<file path="config.mk">
export PLATFORM = ihp-sg13g2
export DESIGN_NAME = uart_rx_words_flat
export DESIGN_NICKNAME = d
export VERILOG_FILES = /design/src/rtl/uart_rx_words_if.sv /design/src/rtl/uart_rx_words.sv /design/src/flat_wrapper.sv
export SDC_FILE = /design/constraint.sdc
export NUM_CORES = 1
export LEC_CHECK = 0
export BUFFER_PORTS_ARGS = -buffer_cell sg13g2_buf_4
export CAP_MARGIN = 0
export CORE_UTILIZATION = 30
export CTS_BUF_LIST = sg13g2_buf_8
export DETAILED_ROUTE_END_ITERATION = 12
export HOLD_SLACK_MARGIN = 0.1
export PLACE_DENSITY = 0.56
export SLEW_MARGIN = 20
export SYNTH_ARGS = -nofsm -noshare
export SYNTH_HDL_FRONTEND = slang
export SYNTH_SLANG_ARGS = --single-unit
</file>
<file path="constraint.sdc">
create_clock -name clk -period 3 [get_ports clk]
set_input_delay 0.3 -clock clk [delete_from_list [all_inputs] [get_ports clk]]
set_output_delay 0.3 -clock clk [all_outputs]
set_load 0.05 [all_outputs]
</file>
<file path="src/rtl/uart_rx_words_if.sv">
// Downstream word handshake between the UART word receiver and its consumer.
//   data_o      : packed received word, byte 0 = first byte seen on the line
//   down_valid  : data_o holds a word not yet accepted
//   down_ready  : consumer accepts; a transfer happens when down_valid && down_ready
// master = the receiver (drives data_o/down_valid), slave = the consumer.
interface uart_rx_words_if #(
    parameter int DEPTH = 8
) ();
    logic [DEPTH-1:0][7:0] data_o;
    logic                  down_valid;
    logic                  down_ready;

    modport master (
        output data_o,
        output down_valid,
        input  down_ready
    );

    modport slave (
        input  data_o,
        input  down_valid,
        output down_ready
    );
endinterface

</file>
<file path="src/rtl/uart_rx_words.sv">
// UART 8N1 receiver and word packer.
// Deserialises LSB-first bytes from rx, collects DEPTH bytes into one packed
// word and offers it downstream on a valid/ready handshake. Framing errors
// and dropped words are reported as single-cycle pulses.
// Ports:
//   clk        : system clock, rising edge
//   arstn      : asynchronous active-low reset
//   rx         : serial line, idle high, asynchronous to clk
//   bus        : word handshake (data_o, down_valid out; down_ready in)
//   frame_err  : 1-cycle pulse, stop bit sampled low (byte discarded)
//   overrun    : 1-cycle pulse, completed word dropped because output still full
module uart_rx_words #(
    parameter int CLK_FREQ = 50_000_000,
    parameter int boadrate = 115200,
    parameter int DEPTH    = 8
) (
    input  logic            clk,
    input  logic            arstn,
    input  logic            rx,
    uart_rx_words_if.master bus,
    output logic            frame_err,
    output logic            overrun
);

    localparam int BIT_CYCLES  = CLK_FREQ / boadrate;
    localparam int HALF_CYCLES = BIT_CYCLES / 2;
    localparam int CNT_W       = $clog2(BIT_CYCLES + 1);
    localparam int IDX_W       = $clog2(DEPTH + 1);

    localparam logic [CNT_W-1:0] BIT_LAST  = CNT_W'(BIT_CYCLES - 1);
    localparam logic [CNT_W-1:0] HALF_LAST = CNT_W'(HALF_CYCLES - 1);
    localparam logic [CNT_W-1:0] CNT_ZERO  = CNT_W'(1'b0);
    localparam logic [CNT_W-1:0] CNT_ONE   = CNT_W'(1'b1);
    localparam logic [IDX_W-1:0] IDX_LAST  = IDX_W'(DEPTH - 1);
    localparam logic [IDX_W-1:0] IDX_ZERO  = IDX_W'(1'b0);
    localparam logic [IDX_W-1:0] IDX_ONE   = IDX_W'(1'b1);

    typedef enum logic [2:0] {
        ST_IDLE      = 3'd0,
        ST_START     = 3'd1,
        ST_DATA      = 3'd2,
        ST_STOP      = 3'd3,
        ST_WAIT_HIGH = 3'd4
    } state_t;

    // Line synchroniser; reset low so a line held low out of reset never
    // looks like a falling edge.
    logic rx_meta_r;
    logic rx_sync_r;
    logic rx_prev_r;

    state_t                state_r;
    state_t                state_s;
    logic [CNT_W-1:0]      cnt_r;
    logic [CNT_W-1:0]      cnt_s;
    logic [2:0]            bit_cnt_r;
    logic [2:0]            bit_cnt_s;
    logic [7:0]            shift_r;
    logic [7:0]            shift_s;
    logic [IDX_W-1:0]      idx_r;
    logic [IDX_W-1:0]      idx_s;
    logic                  store_s;
    logic                  done_s;
    logic                  done_r;
    logic                  ferr_s;
    logic [DEPTH-1:0][7:0] word_r;
    logic [DEPTH-1:0][7:0] data_r;
    logic                  valid_r;
    logic                  frame_err_r;
    logic                  overrun_r;

    // Two-flop synchroniser plus previous-value flop for edge detection.
    always_ff @(posedge clk or negedge arstn) begin
        if (!arstn) begin
            rx_meta_r <= 1'b0;
            rx_sync_r <= 1'b0;
            rx_prev_r <= 1'b0;
        end else begin
            rx_meta_r <= rx;
            rx_sync_r <= rx_meta_r;
            rx_prev_r <= rx_sync_r;
        end
    end

    // Receiver FSM state register.
    always_ff @(posedge clk or negedge arstn) begin
        if (!arstn) begin
            state_r <= ST_IDLE;
        end else begin
            state_r <= state_s;
        end
    end

    // Next-state, bit timing and byte/word bookkeeping.
    always_comb begin
        state_s   = state_r;
        cnt_s     = cnt_r;
        bit_cnt_s = bit_cnt_r;
        shift_s   = shift_r;
        idx_s     = idx_r;
        store_s   = 1'b0;
        done_s    = 1'b0;
        ferr_s    = 1'b0;
        case (state_r)
            ST_IDLE: begin
                cnt_s = CNT_ZERO;
                if (rx_prev_r && !rx_sync_r) begin
                    bit_cnt_s = 3'd0;
                    state_s   = ST_START;
                end else begin
                    state_s = ST_IDLE;
                end
            end
            ST_START: begin
                // Half a bit in: confirm the start bit is still low.
                if (cnt_r == HALF_LAST) begin
                    cnt_s = CNT_ZERO;
                    if (rx_sync_r) begin
                        state_s = ST_IDLE;
                    end else begin
                        state_s = ST_DATA;
                    end
                end else begin
                    cnt_s = cnt_r + CNT_ONE;
                end
            end
            ST_DATA: begin
                if (cnt_r == BIT_LAST) begin
                    cnt_s   = CNT_ZERO;
                    shift_s = {rx_sync_r, shift_r[7:1]};
                    if (bit_cnt_r == 3'd7) begin
                        state_s = ST_STOP;
                    end else begin
                        bit_cnt_s = bit_cnt_r + 3'd1;
                    end
                end else begin
                    cnt_s = cnt_r + CNT_ONE;
                end
            end
            ST_STOP: begin
                if (cnt_r == BIT_LAST) begin
                    cnt_s = CNT_ZERO;
                    if (rx_sync_r) begin
                        store_s = 1'b1;
                        state_s = ST_IDLE;
                        if (idx_r == IDX_LAST) begin
                            idx_s  = IDX_ZERO;
                            done_s = 1'b1;
                        end else begin
                            idx_s = idx_r + IDX_ONE;
                        end
                    end else begin
                        ferr_s  = 1'b1;
                        state_s = ST_WAIT_HIGH;
                    end
                end else begin
                    cnt_s = cnt_r + CNT_ONE;
                end
            end
            ST_WAIT_HIGH: begin
                // A low stop bit may be a break; wait for the line to recover.
                if (rx_sync_r) begin
                    state_s = ST_IDLE;
                end else begin
                    state_s = ST_WAIT_HIGH;
                end
            end
            default: begin
                state_s = ST_IDLE;
                cnt_s   = CNT_ZERO;
            end
        endcase
    end

    // Receive datapath registers: counters, shift register, word assembly.
    always_ff @(posedge clk or negedge arstn) begin
        if (!arstn) begin
            cnt_r       <= CNT_ZERO;
            bit_cnt_r   <= 3'd0;
            shift_r     <= 8'h00;
            idx_r       <= IDX_ZERO;
            done_r      <= 1'b0;
            frame_err_r <= 1'b0;
            word_r      <= '{default: 8'h00};
        end else begin
            cnt_r       <= cnt_s;
            bit_cnt_r   <= bit_cnt_s;
            shift_r     <= shift_s;
            idx_r       <= idx_s;
            done_r      <= done_s;
            frame_err_r <= ferr_s;
            for (int i = 0; i < DEPTH; i++) begin
                if (store_s && (idx_r == IDX_W'(i))) begin
                    word_r[i] <= shift_r;
                end
            end
        end
    end

    // Output word register and handshake. A completed word (done_r) loads
    // when the output is empty or being accepted this cycle; otherwise it is
    // dropped and overrun pulses.
    always_ff @(posedge clk or negedge arstn) begin
        if (!arstn) begin
            data_r    <= '{default: 8'h00};
            valid_r   <= 1'b0;
            overrun_r <= 1'b0;
        end else begin
            if (done_r) begin
                if (!valid_r || bus.down_ready) begin
                    data_r    <= word_r;
                    valid_r   <= 1'b1;
                    overrun_r <= 1'b0;
                end else begin
                    overrun_r <= 1'b1;
                end
            end else begin
                overrun_r <= 1'b0;
                if (valid_r && bus.down_ready) begin
                    valid_r <= 1'b0;
                end else begin
                    valid_r <= valid_r;
                end
            end
        end
    end

    assign bus.data_o     = data_r;
    assign bus.down_valid = valid_r;
    assign frame_err      = frame_err_r;
    assign overrun        = overrun_r;

endmodule

</file>
<file path="src/flat_wrapper.sv">
// flat-port wrapper written by rule: the top's interface ports become plain ports
module uart_rx_words_flat 
#(
    parameter int CLK_FREQ = 50_000_000,
    parameter int boadrate = 115200,
    parameter int DEPTH    = 8
)
  (clk, arstn, rx, frame_err, overrun, bus_data_o, bus_down_valid, bus_down_ready);
  uart_rx_words_if #(.DEPTH(DEPTH)) bus_i ();
  input  logic clk;
  input  logic arstn;
  input  logic rx;
  output logic frame_err;
  output logic overrun;
  output wire logic [$bits(bus_i.data_o)-1:0] bus_data_o;
  output wire logic [$bits(bus_i.down_valid)-1:0] bus_down_valid;
  input wire logic [$bits(bus_i.down_ready)-1:0] bus_down_ready;
  assign bus_data_o = bus_i.data_o;
  assign bus_down_valid = bus_i.down_valid;
  assign bus_i.down_ready = bus_down_ready;
  uart_rx_words #(.CLK_FREQ(CLK_FREQ), .boadrate(boadrate), .DEPTH(DEPTH)) u_core (.clk(clk), .arstn(arstn), .rx(rx), .bus(bus_i), .frame_err(frame_err), .overrun(overrun));
endmodule
</file>
* Word-level counts from Yosys, hierarchy flattened
Index checks and enable logic that the tools add are counted.
Storage, ports and cells: bits in registers 162, input bits 4, output and inout bits 67, word-level logic and storage cells 107
Operators by class: add/subtract/negate cells 3, eq/ne operators 21, mux-type cells 31, reductions and logical operators 24
Operator list (count):
- case mux 9 bit (3 select lines) | 1
- two-way mux 3 bit | 8
- two-way mux 9 bit | 2
- == test 4 x 3 -> 1 bit, second input constant | 4
- two-way mux 1 bit | 16
- case mux 3 bit (5 select lines) | 1
- logical AND 1 bit | 10
- != test 2 x 1 -> 1 bit, second input constant | 5
- adder 9 x 1 -> 9 bit, second input constant | 1
- == test 9 x 8 -> 1 bit, second input constant | 1
- == test 9 bit, second input constant | 1
- == test 4 x 2 -> 1 bit, second input constant | 2
- AND reduction 4 bit | 2
- == test 3 x 2 -> 1 bit, second input constant | 2
- == test 3 bit, second input constant | 2
- case mux 3 bit (2 select lines) | 1
- AND reduction 2 bit | 3
- adder 4 x 1 -> 4 bit, second input constant | 1
- == test 4 x 1 -> 1 bit, second input constant | 1
- logical NOT 4 bit | 1
- two-way mux 4 bit | 1
- != test 2 bit, second input constant | 2
- nonzero test 2 bit | 2
- adder 3 x 1 -> 3 bit, second input constant | 1
- 7 further kinds | 8

* Longest topological paths before layout
Gate-level depths: netlist of run 1.
depth in word-level cells 5, gate-level depth with buffers 8, mapped depth without buffers 5

* Worst setup path after synthesis of run 1
OpenSTA, ideal clock, no wires.
path type register to register, from register u_core.cnt_r[3], to register u_core.word_r[10] (netlist bit), setup time 0.122 ns, arrival time 1.247 ns, data required time 2.878 ns, slack 1.631 ns, cell stages (with the launch flop) 9, buffers on the path 3, clock period less this slack 1.369 ns, cell sequence dfrbpq_1 -> buf_16 -> nand3b_1 -> nor4_2 -> nand2b_2 -> buf_4 -> nor4_2 -> buf_8 -> mux2_1
On the way: cells in the longest elaborated chain, start to end 4
Ends and longest elaborated chain:
- start: declaration | line uart_rx_words.sv:54 | logic [CNT_W-1:0] cnt_r;
- start signal: assignment | line uart_rx_words.sv:186 | cnt_r <= cnt_s;
- == test 9 bit | line uart_rx_words.sv:141 | if (cnt_r == BIT_LAST) begin
- two-way mux 1 bit | line uart_rx_words.sv:141
- two-way mux 1 bit | line uart_rx_words.sv:104 | case (state_r)
- logical AND 1 bit | line uart_rx_words.sv:193 | if (store_s && (idx_r == IDX_W'(i))) begin
- end signal: indexed assignment | line uart_rx_words.sv:194 | word_r[i] <= shift_r;
- end: declaration | line uart_rx_words.sv:66 | logic [DEPTH-1:0][7:0] word_r;
No other way between the ends. A chain may end at the register's enable or synchronous reset.

* Worst setup path in the final report of run 1
from register u_core.cnt_r[3], to register u_core.word_r[8] (netlist bit)
The elaborated chain is that of the path after synthesis.

==> results of run 1 <==
[cells in the mapped netlist (all sizes together)]
| cell type | n | area [um2] |
|---|---|---|
| and4 | 1 | 14.5 |
| nor4 | 6 | 109 |
| nand2b | 9 | 87.1 |
| inv | 9 | 49.0 |
| xor2 | 6 | 87.1 |
| nor2b | 3 | 27.2 |
| a22oi | 3 | 32.5 |
| or3 | 2 | 25.4 |
| nand3b | 4 | 50.8 |
| buf | 35 | 405 |
| nor3 | 7 | 85.3 |
| dfrbpq | 162 | 7940 |
| nand4 | 6 | 65.3 |
| and2 | 7 | 63.5 |
| nand3 | 8 | 72.6 |
| xnor2 | 5 | 72.6 |
| or2 | 4 | 36.3 |
| a21oi | 7 | 63.5 |
| nor2 | 12 | 87.1 |
| or4 | 2 | 29.0 |
| o21ai | 12 | 109 |
| nand2 | 17 | 123 |
| mux2 | 137 | 2490 |
[power by group]
group	switching (mW)	internal, mW	total [mW]
logic	0.0900	0.0512	0.141
registers	0.0231	2.96	2.99
clock network	0.616	1.20	1.81
[final timing paths]
kind / startpoint / endpoint / cells past startpoint
max: u_core.cnt_r[3] / u_core.word_r[8] / 5
min: u_core.rx_meta_r / u_core.rx_sync_r / 0
max reg2reg: u_core.cnt_r[3] / u_core.word_r[8] / 5
min reg2reg: u_core.rx_meta_r / u_core.rx_sync_r / 0
max in group asynchronous: arstn / u_core.word_r[50] / 5
min in group asynchronous: arstn / u_core.word_r[1] / 1
[layer usage]
metal / global-route usage / wire (um) / up-vias
Metal5: 0 / 0 / -
Metal4: 0 / 59 / 0
Metal3: 0.0806 / 8960 / 22
Metal2: 0.117 / 10700 / 1773
Metal1: - / - / 2021
[cell type report]
type,instances,area [um2]
fill,2387,25200
clock inverter,2,10.9
inverter,9,49.0
timing repair buffer,118,1370
clock buffer,49,1160
sequential,162,7940
multi-input combinational,258,3730
[per-stage QoR]
stage	util	hold WS, ns	std cells
2_1_floorplan	-	0.184	464
3_3_place_gp	0.331	0.185	546
3_5_place_dp	0.331	0.187	546
4_1_cts	0.361	0.194	598
5_1_grt	0.361	0.186	598
6_report	0.361	0.193	598
[flip-flops by register name, summed over array words and instances, names as in the netlist]
register and cells:
u_core.bus.data_o 64, u_core.word_r 64, u_core.cnt_r 9, u_core.shift_r 8, u_core.idx_r 4, u_core.bit_cnt_r 3, u_core.state_r 3, u_core.bus.down_valid 1
u_core.done_r 1, u_core.frame_err 1, u_core.overrun 1, u_core.rx_meta_r 1, u_core.rx_prev_r 1, u_core.rx_sync_r 1
[kinds of logic (layout without fill, tap and decap cells)]
kind of cell | count (synthesis) | after routing | share of synthesized area
mux | 137 | 137 | 0.205
buf+inv | 44 | 178 | 0.0374
xor+xnor | 11 | 11 | 0.0132
flops | 162 | 162 | 0.655
compound gates | 22 | 22 | 0.0169
simple gates | 88 | 88 | 0.0723
[repair_timing]
item                      CTS  global route
resized for setup           0             0
hold endpoints to repair    1             0
hold buffers                1             0
==> metrics.txt, run 1 <==
Core ar. 39,400 um2; total number of vias 3,816; Final min period 1.84 ns; Die Y-Extent 236 um; CP Data Required Time 3.18 ns; Tot Pwr 4.94 mW; die width 236 um; Ports 71; Setup Skew 0.00633 ns; Yosys reg bits 162; syn_nets 468; total power divided by cell area 347 nW/um2; post-route DRC violation count 0; WL/cell 33.0 um; Initial Utilization 0.307; sequential area share after synthesis 0.655; clk sinks 162; setup violators final 0; CP arrival 2.02 ns; first-pass GRT wire length 30,700 um; tap cells 0; pins over their fanout limit 1; vias per std cell 6.38; clock root buffer buf_8; H-tree lvl count 5; relative slew slack 0.793; status finished with violations; fmax 544 MHz; CP most frequent cell nor4_2; Syn Inst Count 464; Total GRT Usage 0.0486; Inserted Clock Buffers 49; Max-cap violations 0; clk slew on worst S/H paths 0.03 ns; post-route cell area 14,300 um2; Setup WS post-layout 1.16 ns; row count 52; Worst-Margin Slew 0.519 ns; Clock Latency Late Sink 0.30 ns; number of DRC markers in iteration 0 150; worst vdd ir 4.25 mV; YS warnings 1; mapped cell area 12,100 um2; vias in the first global route 4,255; Final Hold Vio Count 0; most frequent cells in the layout 162 x dfrbpq_1, 137 x mux2_1, 70 x buf_4, 49 x buf_8, 47 x buf_1; diode count 0; largest net degree at the start of global routing 17; Area Overhead vs Synth 17.6%; DP Worst Slack 1.15 ns; IO buf count 70; Final HPWL DP 14,600 um; total negative setup slack 0 ns; kind of end point of the critical path register; First-pass DRT Iterations 4; DIE AREA 55,700 um2; LEAKAGE 1680 nW; Routed Antenna Nets 0; initial antenna violation count 0; CTS tree done; class of the worst hold path register to register; gr ovfl total 0; Buf/Inv on CP 0; fin nets 602; worst-path cell chain nand3b_1, nor4_2, nand2b_2, nor4_2, mux2_1; post-synth cell types 30; RePlAce Congestion 0.450; r2r setup slk 1.16 ns; failing checks max-fanout violations; slowest stage delay, CP 0.48 ns; share of layout cells above drive strength 1 0.212; Top delay family on crit path simple AND/OR/NAND/NOR gates; postcts setup bufs 0; critical path fanouts, max 8; max-slew violations 0; Placed Area 13,100 um2; Crit-path slowest cell nor4_2; period utilization 0.613; WL final 19,700 um; Mean Syn Cell Area 26.1 um2; most common cell after layout, fill and taps aside dfrbpq_1; Setup Crit Path Kind register to register; Setup crit start kind register; RSZ-0062 raised after global routing false; clock tree buffer depth 3
Note: power is estimated with default switching activity, not from simulation.
==> run 2: changes to the inputs <==
--- a/config.mk
+++ b/config.mk
@@ -5,6 +5,7 @@
 export SDC_FILE = /design/constraint.sdc
 export NUM_CORES = 1
 export LEC_CHECK = 0
+export ABC_AREA = 1
 export BUFFER_PORTS_ARGS = -buffer_cell sg13g2_buf_4
 export CAP_MARGIN = 0
 export CORE_UTILIZATION = 30
==> constraint.sdc (replaced) <==
create_clock -name clk -period 1.9 [get_ports clk]
set_input_delay 0.19 -clock clk [delete_from_list [all_inputs] [get_ports clk]]
set_output_delay 0.19 -clock clk [all_outputs]
set_load 0.05 [all_outputs]
==> run 2 against run 1 <==
Effect of this change: wire length grew 11%; worst hold slack gained 0.0026 ns; highest routed layer unchanged; largest cell class unchanged; clock power grew 60%; the flow still finishes with violations (max-fanout violations); power grew 62%; register-to-register slack lost 0.89 ns; critical endpoint is now u_core.word_r[24]; largest power group unchanged; die area grew 1.4%.
==> metrics.txt, run 2 <==
cell taking the most area after synthesis dfrbpq_1; Comb pwr share 0.040; Final Hold Vio Count 0; r2r startpoint u_core.cnt_r[8]; Clock Latency Late Sink 0.31 ns; Tot Pwr 8.00 mW; top routing layer used Metal4; status finished with violations; fin nets 762; Setup crit start kind register; Internal 6.74 mW; Final HPWL DP 15,700 um; Routed Antenna Nets 0; commonest cells in the netlist 162 x dfrbpq_1, 144 x nand2_1, 70 x nand3_1; Max-cap violations 0; clock root buffer buf_8; multi-input logic area 3760 um2; DIE AREA 56,500 um2; Area Overhead vs Synth 18.7%; relative slew slack 0.820; synth top area cells dfrbpq_1 64%, mux2_1 10%, nand2_1 8.5%; postcts setup bufs 0; Worst R2R End u_core.word_r[24]; total power divided by cell area 548 nW/um2; total number of vias 4,524; Setup Skew 0.00541 ns; WL final 21,800 um; Core Util, Final 0.361; RePlAce Congestion 0.478; WL Metal2 11,100 um; clock tree buffer depth 3; failing checks max-fanout violations; clk sinks 162; largest net degree at the start of global routing 17; diode count 0; Setup WS post-layout 0.269 ns; Hold-fix buffers, CTS 2; hold endpoint u_core.rx_sync_r; critical path fanouts, max 8; most common cell after layout, fill and taps aside dfrbpq_1; WHS Path Cells 0; register area 7940 um2; switching power 1.27 mW; CP Data Required Time 2.09 ns; Die Y-Extent 238 um; Total GRT Usage 0.0523; most frequent cell after synthesis dfrbpq_1; YS warnings 1; Inserted Clock Buffers 49; fmax 613 MHz; sequential area share after synthesis 0.644; total negative setup slack 0 ns; LEAKAGE 1700 nW; First-pass DRT Iterations 4; RSZ-0062 raised after global routing false; share of the synthesized area in the top cell type 0.644; kind of end point of the critical path register; post-route DRC violation count 0; vias in the first global route 5,009; post-synth cell types 24; gr ovfl total 0; tap cells 0; Ports 71; Final min period 1.63 ns; syn_nets 604; CTS tree done; CP arrival 1.82 ns; clk slew on worst S/H paths 0.03 ns; Worst-Margin Slew 0.451 ns; WL/cell 28.7 um; number of DRC markers in iteration 0 145; Setup Crit Path Kind register to register; first-pass GRT wire length 34,000 um; setup violators final 0; r2r setup slk 0.27 ns; IO buf count 70; most frequent cells in the layout 162 x dfrbpq_1, 144 x nand2_1, 71 x buf_4, 71 x buf_1, 70 x nand3_1; max-slew violations 0; Yosys reg bits 162; die width 238 um; Syn Inst Count 600; row count 53; r2r worst-path depth 8; min-delay src u_core.rx_meta_r; Fin Hold WS 0.195 ns; initial antenna violation count 0; Initial Utilization 0.304; Metal3 wire length 10,600 um; share of layout cells above drive strength 1 0.177; Metal4 Wirelength 131 um; worst vdd ir 12.1 mV; H-tree lvl count 5; Clock Power Share 0.362; Core ar. 40,500 um2; number of filler cells placed in the layout 2,562; DP Worst Slack 0.274 ns; Mean Syn Cell Area 20.5 um2; mapped cell area 12,300 um2; post_cts resized 0; pins over their fanout limit 1; Net Sw Frac 0.158; top_reg_cell synth dfrbpq_1; class of the worst hold path register to register; period utilization 0.858; vias per std cell 5.97; Reg power frac 0.598
==> run 2: worst max-delay path: stages, from the launching register on <==
cell      delay [ns]
dfrbpq_1        0.19
inv_1           0.06
nor3_2          0.10
nand3_1         0.22
nor3_2          0.17
buf_1           0.19
nand4_1         0.42
nand2_1         0.10
nand2_1         0.07
==> run 2: area by class of cell <==
| cell class | count | area share |
|---|---|---|
| sequential | 162 | 0.543 |
| multi-input combinational | 371 | 0.257 |
| timing repair buffer | 147 | 0.110 |
| clock buffer | 49 | 0.0791 |
| inverter | 27 | 0.0103 |
| clock inverter | 2 | 0.000745 |
==> run 2: power groups by stage <==
stage	logic, mW	clock network, mW	registers [mW]
2_1_floorplan	0.208	0	4.82
3_3_place_gp	0.319	0	4.82
3_5_place_dp	0.314	0	4.82
4_1_cts	0.321	2.94	4.78
5_1_grt	0.367	3.08	4.79
6_report	0.319	2.90	4.78
==> run 2: worst max path at each step <==
stage | startpoint | endpoint | slack, ns | cells past startpoint
after CTS | u_core.cnt_r[8] | u_core.word_r[24] | 0.27 | 8
final | u_core.cnt_r[8] | u_core.word_r[24] | 0.27 | 8
after global placement | u_core.cnt_r[3] | u_core.word_r[30] | 0.38 | 7
after detailed placement | u_core.cnt_r[8] | u_core.word_r[24] | 0.27 | 8
after floorplan | u_core.bus.down_valid | u_core.bus.data_o[10] | 0.71 | 5
after global routing | u_core.cnt_r[8] | u_core.word_r[24] | 0.09 | 8
==> run 2: kinds of logic (layout without fill, tap and decap cells) <==
kind of cell,Yosys count,count (layout),synth area share
flip-flops,162,162,0.644
multiplexers,69,69,0.102
XOR/XNOR,3,3,0.00354
AND/OR/NAND/NOR,282,282,0.187
AO/OA/AOI/OAI,17,17,0.0125
buffers and inverters,67,225,0.0507
==> run 2: layer usage <==
| layer | track usage | vias to the layer above |
|---|---|---|
| Metal5 | 0 | - |
| Metal2 | 0.118 | 2077 |
| Metal3 | 0.0929 | 23 |
| Metal1 | - | 2424 |
| Metal4 | 0 | 0 |
==> run 2: through the flow <==
stage,cell area (um2),instances
detailed placement,13400,705
global route,14600,758
floorplan,12300,600
global placement,13400,705
CTS,14600,758
finish,14600,758
==> run 3: changes to the inputs <==
--- a/config.mk
+++ b/config.mk
@@ -5,7 +5,6 @@
 export SDC_FILE = /design/constraint.sdc
 export NUM_CORES = 1
 export LEC_CHECK = 0
-export ABC_AREA = 1
 export BUFFER_PORTS_ARGS = -buffer_cell sg13g2_buf_4
 export CAP_MARGIN = 0
 export CORE_UTILIZATION = 30
==> run 3 against run 2 <==
Effect of this change: the run still ends with max-fanout violations unresolved; register-to-register slack better by 0.03 ns; utilization up 0.37 points; first-iteration DRC count down 5.5%; design area down 1.6%; non-clock buffer count down 17; die area down 1.4%; fmax up 1.9%; wire length down 6.7%; combinational power down 30%; clock power about the same; critical path type unchanged; power down 2.2%; sequential share of layout area up 0.87 points.
==> metrics.txt, run 3 (synthesized netlist as in run 1, its figures left out) <==
DIE AREA 55,700 um2; tap cells 0; period utilization 0.842; WL final 20,300 um; WL/cell 33.3 um; Max-cap violations 0; failing checks max-fanout violations; clk sinks 162; Final Hold Vio Count 0; r2r setup slk 0.30 ns; CP arrival 1.78 ns; placed cells 557; post-route DRC violation count 0; Final HPWL DP 14,900 um; Worst-Margin Slew 0.385 ns; most frequent cells in the layout 162 x dfrbpq_1, 137 x mux2_1, 71 x buf_4, 50 x buf_8, 48 x buf_1; setup violators final 0; Core Util, Final 0.365; hold endpoint u_core.rx_sync_r; postcts setup bufs 0; min-delay src u_core.rx_meta_r; total power divided by cell area 544 nW/um2; r2r startpoint u_core.cnt_r[3]; Worst R2R End u_core.word_r[11]; relative slew slack 0.847; Ports 71; class of the worst hold path register to register; vias in the first global route 4,282; Routed Antenna Nets 0; largest net degree at the start of global routing 17; die width 236 um; RSZ-0062 raised after global routing false; number of filler cells placed in the layout 2,362; vias per std cell 6.24; H-tree lvl count 5; r2r worst-path depth 6; pins over their fanout limit 1; clk slew on worst S/H paths 0.03 ns; initial antenna violation count 0; Final Non-Filler Cells 610; Setup Skew 0.0157 ns; max-slew violations 0; total number of vias 3,807; Final min period 1.60 ns; CTS tree done; gr ovfl total 0; Inserted Clock Buffers 49; Setup WS post-layout 0.300 ns; Area Overhead vs Synth 18.7%; post-route cell area 14,400 um2; fin nets 614; Setup crit start kind register; row count 52; LEAKAGE 1670 nW; status finished with violations; RePlAce Congestion 0.449; Placed Area 13,200 um2; Clock Latency Late Sink 0.31 ns; most common cell after layout, fill and taps aside dfrbpq_1; First-pass DRT Iterations 4; Total GRT Usage 0.0501; Setup Crit Path Kind register to register; clock root buffer buf_8; total negative setup slack 0 ns; DP Worst Slack 0.310 ns; share of layout cells above drive strength 1 0.225; worst vdd ir 12.8 mV; CP Data Required Time 2.08 ns; Core ar. 39,400 um2; clock tree buffer depth 3; Initial Utilization 0.307; IO buf count 70; kind of end point of the critical path register; first-pass GRT wire length 31,200 um; Die Y-Extent 236 um; diode count 0; WHS Path Cells 0; number of DRC markers in iteration 0 137; critical path fanouts, max 8; fmax 625 MHz
## run 3: worst max path at each step
| stage | start | depth (start not counted) | slack (ns) | end |
|---|---|---|---|---|
| floorplan | u_core.cnt_r[3] | 8 | 0.53 | u_core.word_r[10] |
| global placement | u_core.cnt_r[3] | 6 | 0.37 | u_core.word_r[10] |
| detailed placement | u_core.cnt_r[3] | 6 | 0.31 | u_core.word_r[9] |
| CTS | u_core.cnt_r[3] | 6 | 0.31 | u_core.word_r[11] |
| global route | u_core.cnt_r[3] | 6 | 0.14 | u_core.word_r[9] |
| finish | u_core.cnt_r[3] | 6 | 0.30 | u_core.word_r[11] |
## run 3: worst max-delay path, stage by stage, from the launching register on
cell and delay, ns:
dfrbpq_1 0.24, nand3b_1 0.19, nor4_2 0.22, nand2b_2 0.21
nor4_2 0.15, buf_1 0.25, mux2_1 0.21
## run 3: per-layer routing
layer	vias up	share of wire	GRT usage	wire length, um
Metal5	-	0	0	0
Metal1	2047	-	-	-
Metal3	33	0.45	0.0809	9130
Metal2	1727	0.54	0.123	11000
Metal4	0	0.012	0	243
## run 3: cell type report
type                    count  area (um2)  area share
flip-flops and latches    162        7940       0.552
multi-input cells         258        3730       0.259
repair buffers            130        1510       0.105
clock buffers              49        1160      0.0803
inverters                   9        49.0     0.00341
clock inverters             2        10.9    0.000757
## run 3: timing repair
item                      CTS  global route
hold endpoints to repair    2             0
gates resized for setup     0             0
hold buffers                2             0
## run 3: metrics by stage
stage                     hold slack [ns]  power [mW]
after floorplan                     0.184        4.92
after global placement              0.185        4.97
after detailed placement            0.184        4.97
final                               0.191        7.83
after global routing                0.202        8.04
after CTS                           0.192        7.86
## run 3: power by group
group / switching (mW) / internal (mW)
logic: 0.141 / 0.0833
registers: 0.0377 / 4.68
clock network: 0.999 / 1.89
